==> src/rtl/reg_dump_sequencer_pkg.sv <==
// reg_dump_pkg: shared types and constants for the register dump sequencer.
// Holds the FSM state enum, default geometry, the bytes-per-register constant
// and the byte order used by the serializer (MSB byte first on the wire).
// Optional feature macro used by the slice: DUMP_CHECKSUM_EN.
package reg_dump_pkg;

  localparam int DATA_W_DEFAULT   = 32;
  localparam int NUM_REGS_DEFAULT = 32;
  localparam int BYTES_PER_REG    = DATA_W_DEFAULT / 8;

  // 1: most significant byte of a word is transmitted first.
  localparam bit MSB_FIRST = 1'b1;

  typedef enum logic [2:0] {
    ST_IDLE,
    ST_REQ,
    ST_READ,
    ST_SEND,
    ST_CSUM,
    ST_DONE
  } state_e;

  function automatic int bytes_per_word(input int data_w);
    return data_w / 8;
  endfunction

endpackage

==> src/rtl/reg_dump_sequencer_word_serializer.sv <==
// word_serializer: turns a DATA_W word into a valid/ready byte stream.
// Ports:
//   clk, rst        clock, asynchronous active-high reset
//   load_i, word_i  load a full word; bytes go out in MSB_FIRST order
//   load_byte_i,
//   byte_i          load a single byte (sent as a one-byte "word")
//   data_o, valid_o byte stream out; both held stable while ready_i is low
//   ready_i         downstream accepts the byte on valid_o && ready_i
//   last_o          pulse: final byte of the current load is being accepted
// DATA_W must be a multiple of 8.
module word_serializer
  import reg_dump_pkg::*;
#(
  parameter int DATA_W = DATA_W_DEFAULT
) (
  input  logic              clk,
  input  logic              rst,
  input  logic              load_i,
  input  logic [DATA_W-1:0] word_i,
  input  logic              load_byte_i,
  input  logic [7:0]        byte_i,
  output logic [7:0]        data_o,
  output logic              valid_o,
  input  logic              ready_i,
  output logic              last_o
);

  localparam int BYTES = bytes_per_word(DATA_W);
  localparam int CNT_W = (BYTES > 1) ? $clog2(BYTES) : 1;
  localparam logic [CNT_W-1:0] LAST_CNT = CNT_W'(BYTES - 1);

  logic [DATA_W-1:0] word_q, word_d;
  logic [CNT_W-1:0]  cnt_q, cnt_d;
  logic              valid_q, valid_d;
  logic              accept;

  assign accept = valid_q && ready_i;
  assign last_o = accept && (cnt_q == LAST_CNT);

  always_comb begin
    word_d  = word_q;
    cnt_d   = cnt_q;
    valid_d = valid_q;
    if (load_i) begin
      word_d  = word_i;
      cnt_d   = '0;
      valid_d = 1'b1;
    end else if (load_byte_i) begin
      // A single byte is staged at the output position and the counter is
      // pre-set to the last slot, so it is sent exactly once.
      word_d = '0;
      if (MSB_FIRST) word_d[DATA_W-1 -: 8] = byte_i;
      else           word_d[7:0]           = byte_i;
      cnt_d   = LAST_CNT;
      valid_d = 1'b1;
    end else if (accept) begin
      if (cnt_q == LAST_CNT) begin
        // Clear the shifter so the byte output idles at zero.
        valid_d = 1'b0;
        word_d  = '0;
      end else begin
        cnt_d  = cnt_q + 1'b1;
        word_d = MSB_FIRST ? (word_q << 8) : (word_q >> 8);
      end
    end
  end

  always_ff @(posedge clk or posedge rst) begin
    if (rst) begin
      word_q  <= '0;
      cnt_q   <= '0;
      valid_q <= 1'b0;
    end else begin
      word_q  <= word_d;
      cnt_q   <= cnt_d;
      valid_q <= valid_d;
    end
  end

  assign data_o  = MSB_FIRST ? word_q[DATA_W-1 -: 8] : word_q[7:0];
  assign valid_o = valid_q;

endmodule

==> src/rtl/reg_dump_sequencer.sv <==
// reg_dump_sequencer: debug controller that stalls the pipeline, walks the
// register bank 0..NUM_REGS-1 and streams every word MSB byte first to the
// UART TX FIFO.
// Ports:
//   clk, rst      clock, asynchronous active-high reset
//   i_start       dump request, sampled only while idle
//   i_halted      pipeline reports it has drained and is frozen
//   o_stall_req   stall request, held for the whole dump
//   o_rd_addr     register-bank read address (holds its value while idle)
//   i_rd_data     register-bank read data, valid READ_LAT cycles after address
//   o_tx_data,
//   o_tx_valid,
//   i_tx_ready    byte stream to the transmitter
//   o_busy        high in every state except idle
//   o_done        one-cycle pulse at the end of the dump
// Macro DUMP_CHECKSUM_EN: append one byte holding the XOR of all sent bytes.
module reg_dump_sequencer
  import reg_dump_pkg::*;
#(
  parameter int DATA_W   = DATA_W_DEFAULT,
  parameter int NUM_REGS = NUM_REGS_DEFAULT,
  parameter int ADDR_W   = $clog2(NUM_REGS),
  parameter int READ_LAT = 1
) (
  input  logic              clk,
  input  logic              rst,
  input  logic              i_start,
  input  logic              i_halted,
  output logic              o_stall_req,
  output logic [ADDR_W-1:0] o_rd_addr,
  input  logic [DATA_W-1:0] i_rd_data,
  output logic [7:0]        o_tx_data,
  output logic              o_tx_valid,
  input  logic              i_tx_ready,
  output logic              o_busy,
  output logic              o_done
);

  localparam int LAT_W = (READ_LAT > 1) ? $clog2(READ_LAT) : 1;
  localparam logic [LAT_W-1:0] LAST_LAT = LAT_W'(READ_LAT - 1);
  // One bit wider than the address so the compare stays exact when NUM_REGS
  // is not a power of two.
  localparam logic [ADDR_W:0] LAST_IDX = (ADDR_W + 1)'(NUM_REGS - 1);

  state_e            state_q, state_d;
  logic [ADDR_W:0]   index_q, index_d;
  logic [LAT_W-1:0]  lat_q, lat_d;
  logic [ADDR_W-1:0] rd_addr_q, rd_addr_d;
  logic              stall_q, stall_d;
  logic              busy_q, busy_d;
  logic              done_q, done_d;

  logic              ser_load;
  logic              ser_load_byte;
  logic [7:0]        ser_byte;
  logic              ser_last;
  logic [7:0]        tx_data;
  logic              tx_valid;

`ifdef DUMP_CHECKSUM_EN
  logic [7:0]        csum_q, csum_d;
`endif

  word_serializer #(
    .DATA_W (DATA_W)
  ) u_ser (
    .clk         (clk),
    .rst         (rst),
    .load_i      (ser_load),
    .word_i      (i_rd_data),
    .load_byte_i (ser_load_byte),
    .byte_i      (ser_byte),
    .data_o      (tx_data),
    .valid_o     (tx_valid),
    .ready_i     (i_tx_ready),
    .last_o      (ser_last)
  );

  always_comb begin
    state_d       = state_q;
    index_d       = index_q;
    lat_d         = lat_q;
    ser_load      = 1'b0;
    ser_load_byte = 1'b0;
    ser_byte      = '0;
`ifdef DUMP_CHECKSUM_EN
    csum_d        = csum_q;
`endif

    case (state_q)
      ST_IDLE: begin
        if (i_start) begin
          state_d = ST_REQ;
          index_d = '0;
`ifdef DUMP_CHECKSUM_EN
          csum_d  = '0;
`endif
        end
      end

      ST_REQ: begin
        if (i_halted) begin
          state_d = ST_READ;
          lat_d   = '0;
        end
      end

      ST_READ: begin
        if (lat_q == LAST_LAT) begin
          ser_load = 1'b1;
          state_d  = ST_SEND;
        end else begin
          lat_d = lat_q + 1'b1;
        end
      end

      ST_SEND: begin
`ifdef DUMP_CHECKSUM_EN
        if (tx_valid && i_tx_ready) csum_d = csum_q ^ tx_data;
`endif
        if (ser_last) begin
          if (index_q == LAST_IDX) begin
`ifdef DUMP_CHECKSUM_EN
            // The byte accepted on this edge is folded in directly, since
            // csum_q only catches up after the edge.
            state_d       = ST_CSUM;
            ser_load_byte = 1'b1;
            ser_byte      = csum_q ^ tx_data;
`else
            state_d = ST_DONE;
`endif
          end else begin
            index_d = index_q + 1'b1;
            lat_d   = '0;
            state_d = ST_READ;
          end
        end
      end

`ifdef DUMP_CHECKSUM_EN
      ST_CSUM: begin
        if (ser_last) state_d = ST_DONE;
      end
`endif

      ST_DONE: state_d = ST_IDLE;

      default: state_d = ST_IDLE;
    endcase

    // Outputs are registered from the next state so they change together
    // with the state they describe.
    stall_d   = (state_d == ST_REQ) || (state_d == ST_READ) ||
                (state_d == ST_SEND) || (state_d == ST_CSUM);
    busy_d    = (state_d != ST_IDLE);
    done_d    = (state_d == ST_DONE);
    rd_addr_d = (state_d == ST_READ) ? index_d[ADDR_W-1:0] : rd_addr_q;
  end

  always_ff @(posedge clk or posedge rst) begin
    if (rst) begin
      state_q   <= ST_IDLE;
      index_q   <= '0;
      lat_q     <= '0;
      rd_addr_q <= '0;
      stall_q   <= 1'b0;
      busy_q    <= 1'b0;
      done_q    <= 1'b0;
    end else begin
      state_q   <= state_d;
      index_q   <= index_d;
      lat_q     <= lat_d;
      rd_addr_q <= rd_addr_d;
      stall_q   <= stall_d;
      busy_q    <= busy_d;
      done_q    <= done_d;
    end
  end

`ifdef DUMP_CHECKSUM_EN
  always_ff @(posedge clk or posedge rst) begin
    if (rst) csum_q <= '0;
    else     csum_q <= csum_d;
  end
`endif

  assign o_stall_req = stall_q;
  assign o_rd_addr   = rd_addr_q;
  assign o_tx_data   = tx_data;
  assign o_tx_valid  = tx_valid;
  assign o_busy      = busy_q;
  assign o_done      = done_q;

endmodule

==> config.mk <==
export PLATFORM = asap7
export DESIGN_NAME = reg_dump_sequencer
export DESIGN_NICKNAME = d
export VERILOG_FILES = /design/src/rtl/reg_dump_sequencer_pkg.sv /design/src/rtl/reg_dump_sequencer_word_serializer.sv /design/src/rtl/reg_dump_sequencer.sv
export SDC_FILE = /design/constraint.sdc
export NUM_CORES = 1
export LEC_CHECK = 0
export ABC_AREA = 1
export BUFFER_PORTS_ARGS = -buffer_cell BUFx4_ASAP7_75t_R
export CORE_ASPECT_RATIO = 1.4
export CORE_MARGIN = 1
export CORE_UTILIZATION = 52
export CORNER = BC
export CTS_CLUSTER_DIAMETER = 8
export DETAILED_ROUTE_END_ITERATION = 7
export PLACE_DENSITY = 0.8
export SETUP_SLACK_MARGIN = 40.0
export SYNTH_ARGS = -nofsm -noshare
export SYNTH_HDL_FRONTEND = slang
export SYNTH_SLANG_ARGS = --single-unit
==> constraint.sdc <==
# times in ps, capacitances in fF
create_clock -name clk -period 190 [get_ports clk]
set_clock_uncertainty 10 [all_clocks]
set_input_delay 28.5 -clock clk [delete_from_list [all_inputs] [get_ports clk]]
set_output_delay 28.5 -clock clk [all_outputs]
set_load 2 [all_outputs]
==> results.json, run 1 <==
{
  "status": "finished with violations",
  "violations": "negative setup slack",
  "grt_pass1_wl_mm": 1.51,
  "grt-busiest-layer": "M3",
  "fin_setup_tns_ps": -160,
  "reg2regPathDepth": 8,
  "gp_congestion": 0.590,
  "path_max_fanout": 5,
  "cts.sinks": 51,
  "synthCells": 324,
  "die_w_um": 9.69,
  "timing.final.crit_share": 1.05,
  "clock_path_buffers": 2,
  "dp_hpwl_um": 639,
  "die_height_um": 12.8,
  "drt-initial-drc-count": 39,
  "crit_buf_inv": 2,
  "final_common_cell": "BUFx3",
  "m3_usage": 0.207,
  "grt_util_m2": 0.188,
  "final_util": 0.760,
  "root_buffer": "BUFx2",
  "clk_pin_slew_ps": 36,
  "grt_use_m4": 0.0218,
  "cts_tree": "built",
  "synth-seq-cells": 51,
  "crit_cells": 8,
  "tightest_slew_ps": 81.0,
  "cts-buffers-inserted": 5,
  "whs_ps": 2.45,
  "ir_drop_uv": 10900,
  "gr-total-overflow": 0,
  "route.detailed.drc": 0,
  "rsz0062_at_grt": "yes",
  "avgRoutedWirePerCell_um": 1.65,
  "pre_cts_slack_ps": -1.70,
  "hp-start": "i_rd_data[6]",
  "first_pass_iters": 4,
  "worst_ep_required_time_ps": 211,
  "ys_seq_area_frac": 0.449,
  "core-area_sq_um": 80.7,
  "pin_count": 54,
  "layout_common_cells": "54 x BUFx3, 51 x DFFASRHQNx1, 51 x TIEHIx1",
  "slew_headroom": 0.747,
  "syn-cell-area_sq_um": 43.1,
  "wirelength_um": 949,
  "setup_viol": 33,
  "first_global_vias": 3366,
  "fin_crit_ps": 200,
  "rows": 39,
  "r2r_start": "o_done",
  "drv_cap": 0,
  "setup_ws_ps": -9.93,
  "power_mw": 2.77,
  "yosysUniqueCellTypes": 22,
  "vias": 3491,
  "end_kind": "flip-flop",
  "synth_warnings": 1,
  "final_net_count": 534,
  "clkLatencyLatePin_ps": 44,
  "grt_util_all_layers": 0.0922,
  "die_area_sq_um": 124,
  "h-tree-depth": 2,
  "syn_area_per_cell_sq_um": 0.133,
  "drive_gt1_frac": 0.428,
  "crit_arrival_ps": 221,
  "report.final.slew_viol_count": 0,
  "whs_path_depth": 3,
  "area_growth_pct": 42.4,
  "start_util": 0.534,
  "port_buffers": 53,
  "cp_top_family": "simple AND/OR/NAND/NOR gates",
  "vias_per_cell": 6.06,
  "crit_type": "flip-flop to flip-flop",
  "max_freq_ghz": 5.00,
  "start_kind": "flip-flop",
  "hold_path.class": "primary input to flip-flop",
  "grt_max_degree": 35,
  "p_leak_nw": 33.8,
  "cp_slowest_stage_delay_ps": 59,
  "p_per_area_nw_per_um2": 45200,
  "antenna_cells": 0,
  "cp_common_cell": "NAND2x2",
  "ant_nets": 0,
  "path_cells": "INVx3 > NOR2x2 > NAND2x2 > BUFx3 > AOI21x1 > NOR2x1 > NAND2x2 > OAI21x1",
  "slowest_stage": "DFFASRHQNx1",
  "hold_viol": 0,
  "startpoint": "o_done"
}
synthesized netlist by cell type:
cell type	number	share of area
NAND3x1	2	0.0074
AND3x1	26	0.053
INVx3	3	0.0051
NOR2x1	17	0.035
AO21x2	3	0.0071
NAND2x2	7	0.024
TIEHIx1	1	0.0010
OA21x2	27	0.064
AO21x1	48	0.097
INVx1	55	0.056
INVx2	2	0.0027
AOI21x1	6	0.016
BUFx2	18	0.030
OAI21x1	21	0.057
BUFx3	5	0.010
AO32x1	8	0.022
NOR2x2	5	0.017
NAND2x1	11	0.022
DFFASRHQNx1	51	0.45
AND2x2	2	0.0041
BUFx6f	3	0.010
NOR3x1	3	0.011
registers in the layout (all words and copies together), names as in the netlist:
signal	cells
state_q	2
o_busy	1
o_done	1
index_q	6
o_stall_req	1
u_ser.word_q	32
u_ser.cnt_q	2
o_rd_addr	5
u_ser.valid_o	1
worst paths after layout:
check / end / slack [ps]
max in group asynchronous: u_ser.word_q[0] / 108
setup reg to reg: o_rd_addr[2] / -10
hold reg to reg: u_ser.word_q[4] / 37
setup / recovery: o_rd_addr[2] / -10
min in group asynchronous: u_ser.word_q[18] / 3
hold / removal: u_ser.word_q[6] / 2
stage by stage:
step	cell area, sq um	instances
3_5_place_dp	54.7	517
4_1_cts	59.5	560
2_1_floorplan	45.5	374
6_report	61.4	576
5_1_grt	61.4	576
3_3_place_gp	54.7	517
layout make-up:
type	count	area [sq um]
clock buffer	5	0.365
fill	360	19.4
clock inverter	3	0.233
inverter	60	2.81
multi-input combinational	186	19.4
sequential	51	19.3
tie	51	2.23
tap	78	2.27
timing repair buffer	142	14.7
kinds of logic after synthesis:
logic type / count (synthesis) / synth area share
simple gates: 73 / 0.173
flops: 51 / 0.449
compound gates: 113 / 0.263
buf+inv: 86 / 0.114
other cells: 1 / 0.00101
power by group:
| part | switching [mW] | leakage, nW | total (mW) | internal (mW) |
|---|---|---|---|---|
| Clock | 0.138 | 0.381 | 0.184 | 0.0465 |
| Combinational | 0.889 | 27.8 | 1.92 | 1.04 |
| Sequential | 0.0692 | 5.61 | 0.664 | 0.595 |
worst reg2reg max path, delay by kind of cell, from the launching register on:
family	cells	stage delay [ps]
flops	1	59
simple gates	4	65
compound gates	2	21
buf+inv	2	31
repair_timing:
action                     in CTS  in global routing
hold endpoints to repair       18                  5
hold buffers                    9                  5
pin swaps                      19                 15
setup buffers                  24                  9
setup endpoints to repair      68                 68
cloned                          2                  2
resized for setup              42                 11
layer usage:
layer	vias up	wire length, um
M1	1338	-
M4	34	75
M5	0	32
M6	0	0
M7	-	0
M2	1899	307
M3	220	532
Power figures use the tool's default switching activity.
==> run 2: changes to the inputs <==
--- a/config.mk
+++ b/config.mk
@@ -9,11 +9,11 @@
 export BUFFER_PORTS_ARGS = -buffer_cell BUFx4_ASAP7_75t_R
 export CORE_ASPECT_RATIO = 1.4
 export CORE_MARGIN = 1
-export CORE_UTILIZATION = 52
+export CORE_UTILIZATION = 60
 export CORNER = BC
 export CTS_CLUSTER_DIAMETER = 8
 export DETAILED_ROUTE_END_ITERATION = 7
-export PLACE_DENSITY = 0.8
+export PLACE_DENSITY = 0.87
 export SETUP_SLACK_MARGIN = 40.0
 export SYNTH_ARGS = -nofsm -noshare
 export SYNTH_HDL_FRONTEND = slang
==> constraint.sdc (replaced) <==
# times in ps, capacitances in fF
create_clock -name clk -period 253 [get_ports clk]
set_clock_uncertainty 10 [all_clocks]
set_input_delay 37.95 -clock clk [delete_from_list [all_inputs] [get_ports clk]]
set_output_delay 37.95 -clock clk [all_outputs]
set_load 2 [all_outputs]
==> results.json, run 2 (synthesis results as in run 1) <==
{
  "p_leak_nw": 25.2,
  "hold_viol": 0,
  "end_kind": "flip-flop",
  "worst_ep_required_time_ps": 274,
  "clock_path_buffers": 2,
  "vias": 3082,
  "gr-total-overflow": 0,
  "fin_setup_tns_ps": 0,
  "ant_nets": 0,
  "antenna_cells": 0,
  "hold_buffers": 0,
  "final_common_cell": "INVx1",
  "final_area_sq_um": 52.9,
  "cts_tree": "built",
  "report.final.slew_viol_count": 0,
  "wl_m4_um": 73,
  "cp_slowest_stage_delay_ps": 61,
  "rsz0062_at_grt": "no",
  "drt-initial-drc-count": 58,
  "path_cells": "INVx1 > AND3x1 > NOR2x2 > INVx1 > BUFx3 > AO21x2",
  "root_buffer": "BUFx2",
  "layout_common_cells": "55 x INVx1, 53 x BUFx4, 51 x DFFASRHQNx1, 51 x TIEHIx1, 48 x AO21x1",
  "avgRoutedWirePerCell_um": 1.64,
  "wl_m3_um": 436,
  "cts-buffers-inserted": 5,
  "area_growth_pct": 22.8,
  "clk_pin_slew_ps": 33,
  "grt_max_degree": 49,
  "die_w_um": 9.16,
  "port_buffers": 53,
  "route.detailed.drc": 0,
  "p_per_area_nw_per_um2": 33600,
  "dp_hpwl_um": 582,
  "largest_register_ffs": 32,
  "cts.sinks": 51,
  "top_register": "u_ser.word_q",
  "drive_gt1_frac": 0.295,
  "slowest_stage": "DFFASRHQNx1",
  "gp_congestion": 0.550,
  "path_max_fanout": 24,
  "wl_m2_um": 265,
  "top_layer_used": "M5",
  "place_area_sq_um": 51.3,
  "grt_pass1_wl_mm": 1.29,
  "first_global_vias": 2927,
  "die_height_um": 12.0,
  "wirelength_um": 812,
  "h-tree-depth": 2,
  "slew_headroom": 0.693,
  "max_freq_ghz": 4.72,
  "vias_per_cell": 6.21,
  "crit_type": "flip-flop to flip-flop",
  "tightest_slew_ps": 98.1,
  "die_area_sq_um": 110,
  "core-area_sq_um": 69.3,
  "ir_drop_uv": 7530,
  "start_util": 0.622,
  "rows": 36,
  "final_net_count": 460,
  "cp_common_cell": "INVx1",
  "crit_arrival_ps": 232,
  "clkLatencyLatePin_ps": 43,
  "drv_cap": 0,
  "first_pass_iters": 4,
  "timing.final.crit_share": 0.837,
  "hold_path.class": "primary input to flip-flop",
  "start_kind": "flip-flop",
  "pin_count": 54,
  "fin_crit_ps": 212,
  "grt_util_all_layers": 0.0883,
  "setup_viol": 0,
  "status": "complete, no violations"
}
## run 2: per-stage QoR
| stage | cells | total power, mW | setup WS, ps | hold slack, ps | utilization |
|---|---|---|---|---|---|
| 2_1_floorplan | 374 | 1.48 | 51.6 | 28.7 | - |
| 3_3_place_gp | 480 | 1.57 | 50.2 | 30.2 | 0.741 |
| 3_5_place_dp | 480 | 1.58 | 46.4 | 31.9 | 0.741 |
| 4_1_cts | 489 | 1.75 | 41.0 | 2.50 | 0.754 |
| 5_1_grt | 496 | 1.84 | 35.8 | 0.748 | 0.764 |
| 6_report | 496 | 1.78 | 41.3 | 2.78 | 0.764 |
## run 2: final cells by class
cell class,instances,area (sq um)
Clock inverter,1,0.0729
Timing Repair Buffer,68,6.87
Fill cell,356,16.4
Clock buffer,7,0.773
Sequential cell,51,19.3
Inverter,60,2.74
Tap cell,72,2.10
Tie cell,51,2.23
Multi-Input combinational cell,186,18.8
## run 2: report_power, final
part	switching (mW)	internal [mW]
clock	0.0972	0.0742
sequential	0.0591	0.447
combinational	0.569	0.533
## run 2: critical path: cells and delay by family (launching register included)
family                 cells  cell delay, ps
and+or+nand+nor            2              52
buffers and inverters      3              52
DFF                        1              61
AOI/OAI and AO/OA          1              23
## run 2: what timing repair did
item | 4_1_cts | 5_1_grt
setup buffers | 1 | 7
pin swaps | 0 | 2
gates resized for setup | 0 | 1
hold endpoints to repair | 0 | 0
endpoints found under the setup margin | 3 | 28
## run 2: path summary, 6_finish.rpt
| kind | startpoint | cells after the start | slack, ps | endpoint |
|---|---|---|---|---|
| min | i_rd_data[6] | 2 | 3 | u_ser.word_q[6] |
| min in group asynchronous | rst | 2 | 7 | u_ser.valid_o |
| max reg2reg | state_q[1] | 6 | 41 | u_ser.word_q[21] |
| min reg2reg | index_q[5] | 1 | 32 | index_q[5] |
| max in group asynchronous | rst | 3 | 160 | u_ser.word_q[1] |
| max | state_q[1] | 6 | 41 | u_ser.word_q[21] |
## run 2: metal layers
metal	global-route usage	vias up
M7	0	-
M2	0.178	1676
M1	-	1191
M5	0.0338	0
M4	0.0280	38
M6	0	0
M3	0.190	177
==> run 3: changes to the inputs <==
--- a/config.mk
+++ b/config.mk
@@ -9,11 +9,11 @@
 export BUFFER_PORTS_ARGS = -buffer_cell BUFx4_ASAP7_75t_R
 export CORE_ASPECT_RATIO = 1.4
 export CORE_MARGIN = 1
-export CORE_UTILIZATION = 60
+export CORE_UTILIZATION = 57
 export CORNER = BC
 export CTS_CLUSTER_DIAMETER = 8
 export DETAILED_ROUTE_END_ITERATION = 7
-export PLACE_DENSITY = 0.87
+export PLACE_DENSITY = 0.83
 export SETUP_SLACK_MARGIN = 40.0
 export SYNTH_ARGS = -nofsm -noshare
 export SYNTH_HDL_FRONTEND = slang
==> constraint.sdc (replaced) <==
# times in ps, capacitances in fF
create_clock -name clk -period 200 [get_ports clk]
set_clock_uncertainty 10 [all_clocks]
set_input_delay 30 -clock clk [delete_from_list [all_inputs] [get_ports clk]]
set_output_delay 30 -clock clk [all_outputs]
set_load 2 [all_outputs]
==> results.json, run 3 (synthesis results as in run 1) <==
{
  "p_per_area_nw_per_um2": 43400,
  "top_register": "u_ser.word_q",
  "clock_path_buffers": 2,
  "grt_max_degree": 52,
  "grt_pass1_wl_mm": 1.51,
  "layout_common_cells": "51 x DFFASRHQNx1, 51 x TIEHIx1, 49 x INVx1",
  "violations": "negative setup slack",
  "gp_congestion": 0.541,
  "report.final.slew_viol_count": 0,
  "status": "finished with violations",
  "hold_path.class": "primary input to flip-flop",
  "gr-total-overflow": 0,
  "drt-initial-drc-count": 76,
  "vias": 3472,
  "rows": 37,
  "comb_power_share": 0.680,
  "power_mw": 2.62,
  "seq_area_sq_um": 19.3,
  "antenna_cells": 0,
  "max_freq_ghz": 4.94,
  "clkLatencyLatePin_ps": 47,
  "fin_crit_ps": 202,
  "internal_power_mw": 1.57,
  "rsz0062_at_grt": "yes",
  "route.detailed.drc": 0,
  "first_global_vias": 3264,
  "vias_per_cell": 6.27,
  "wirelength_mm": 1.03,
  "fin_setup_tns_ps": -7.96,
  "clk_pin_slew_ps": 41,
  "hold_viol": 0,
  "pwr-share-seq": 0.240,
  "setup_ws_ps": -2.46,
  "path_max_fanout": 15,
  "crit_arrival_ps": 223,
  "port_buffers": 53,
  "n_fill_cell": 304,
  "die_area_sq_um": 115,
  "die_height_um": 12.3,
  "timing.final.crit_share": 1.01,
  "wl_m2_um": 310,
  "drv_cap": 0,
  "pin_count": 54,
  "p_leak_nw": 33.5,
  "wl_m4_um": 96,
  "cts_tree": "built",
  "root_buffer": "BUFx2",
  "cts-buffers-inserted": 5,
  "start_kind": "flip-flop",
  "tightest_slew_ps": 131,
  "ant_nets": 0,
  "rrSetupSlack_ps": -2,
  "ir_drop_uv": 8610,
  "p_sw_frac": 0.402,
  "start_util": 0.592,
  "wl_m3_um": 585,
  "largest_register_ffs": 32,
  "first_pass_iters": 3,
  "final_util": 0.829,
  "dp_hpwl_um": 579,
  "worst_ep_required_time_ps": 221,
  "end_kind": "flip-flop",
  "avgRoutedWirePerCell_um": 1.86,
  "grt_util_all_layers": 0.103,
  "setup_viol": 10,
  "multi_input_area_sq_um": 19.8,
  "cts.sinks": 51,
  "power_frac_clock": 0.080,
  "crit_type": "flip-flop to flip-flop",
  "core-area_sq_um": 72.8,
  "power.switching_mw": 1.05,
  "final_net_count": 516,
  "drive_gt1_frac": 0.423,
  "slew_headroom": 0.589,
  "h-tree-depth": 2,
  "die_w_um": 9.35,
  "area_growth_pct": 40.1
}
-- run 3: cell types whose count changed in the layout (fill, tap and decap cells not counted), moves of 7 or more --
cell / change
BUFx4f: +14
BUFx6f: +14
NAND2x1: -7
BUFx4: -15
BUFx3: +32
NAND2x2: +7
BUFx2: +8
-- run 3: area by class of cell --
class / instances / share of cell area
repair buffers: 124 / 0.218
tie cells: 51 / 0.0370
flip-flops and latches: 51 / 0.320
clock buffers: 6 / 0.00990
inverters: 60 / 0.0476
clock inverters: 2 / 0.00290
well taps: 74 / 0.0357
multi-input cells: 186 / 0.328
-- run 3: path summary, 6_finish.rpt --
check / start / endpoint / cells past startpoint
min in group asynchronous: rst / u_ser.word_q[17] / 3
setup / recovery: o_done / u_ser.word_q[17] / 7
setup reg to reg: o_done / u_ser.word_q[17] / 7
max in group asynchronous: rst / state_q[0] / 3
hold / removal: i_rd_data[26] / u_ser.word_q[26] / 3
hold reg to reg: u_ser.word_q[5] / u_ser.word_q[5] / 2
-- run 3: metal layers --
metal | vias up | share of wire | track usage
M7 | - | 0 | 0
M4 | 40 | 0.093 | 0.0285
M5 | 0 | 0.036 | 0.0327
M3 | 245 | 0.57 | 0.228
M1 | 1303 | - | -
M6 | 0 | 0 | 0
M2 | 1884 | 0.30 | 0.210
-- run 3: timing repair --
| action | CTS | global route |
|---|---|---|
| endpoints found under the setup margin | 58 | 66 |
| resized for setup | 35 | 31 |
| endpoints found under the hold margin | 8 | 0 |
| gates cloned | 2 | 1 |
| pin swaps | 15 | 9 |
| hold buffers | 8 | 0 |
| setup buffers | 28 | 14 |
-- run 3: worst max-delay path, stage by stage, from the launching register on --
cell	delay [ps]
DFFASRHQNx1	54
BUFx3	21
BUFx6f	13
AND3x4	26
BUFx12f	18
AO21x1	13
OA21x2	16
AO21x1	13
-- run 3: power groups by stage --
stage | logic (mW) | clock network (mW) | registers [mW]
floorplan | 1.25 | 0 | 0.636
global placement | 1.39 | 0 | 0.646
detailed placement | 1.41 | 0 | 0.649
CTS | 1.63 | 0.207 | 0.629
global route | 1.85 | 0.218 | 0.636
finish | 1.78 | 0.209 | 0.629
-- run 3: per-stage QoR --
step           cells  area (sq um)  hold slack (ps)  setup WS (ps)
2_1_floorplan    374          45.5             25.4         -0.856
3_3_place_gp     493          52.4             30.4           3.10
3_5_place_dp     493          52.4             29.9          0.451
4_1_cts          539          58.0             3.57           5.29
5_1_grt          554          60.4            0.625          -5.13
6_report         554          60.4             1.24          -2.46
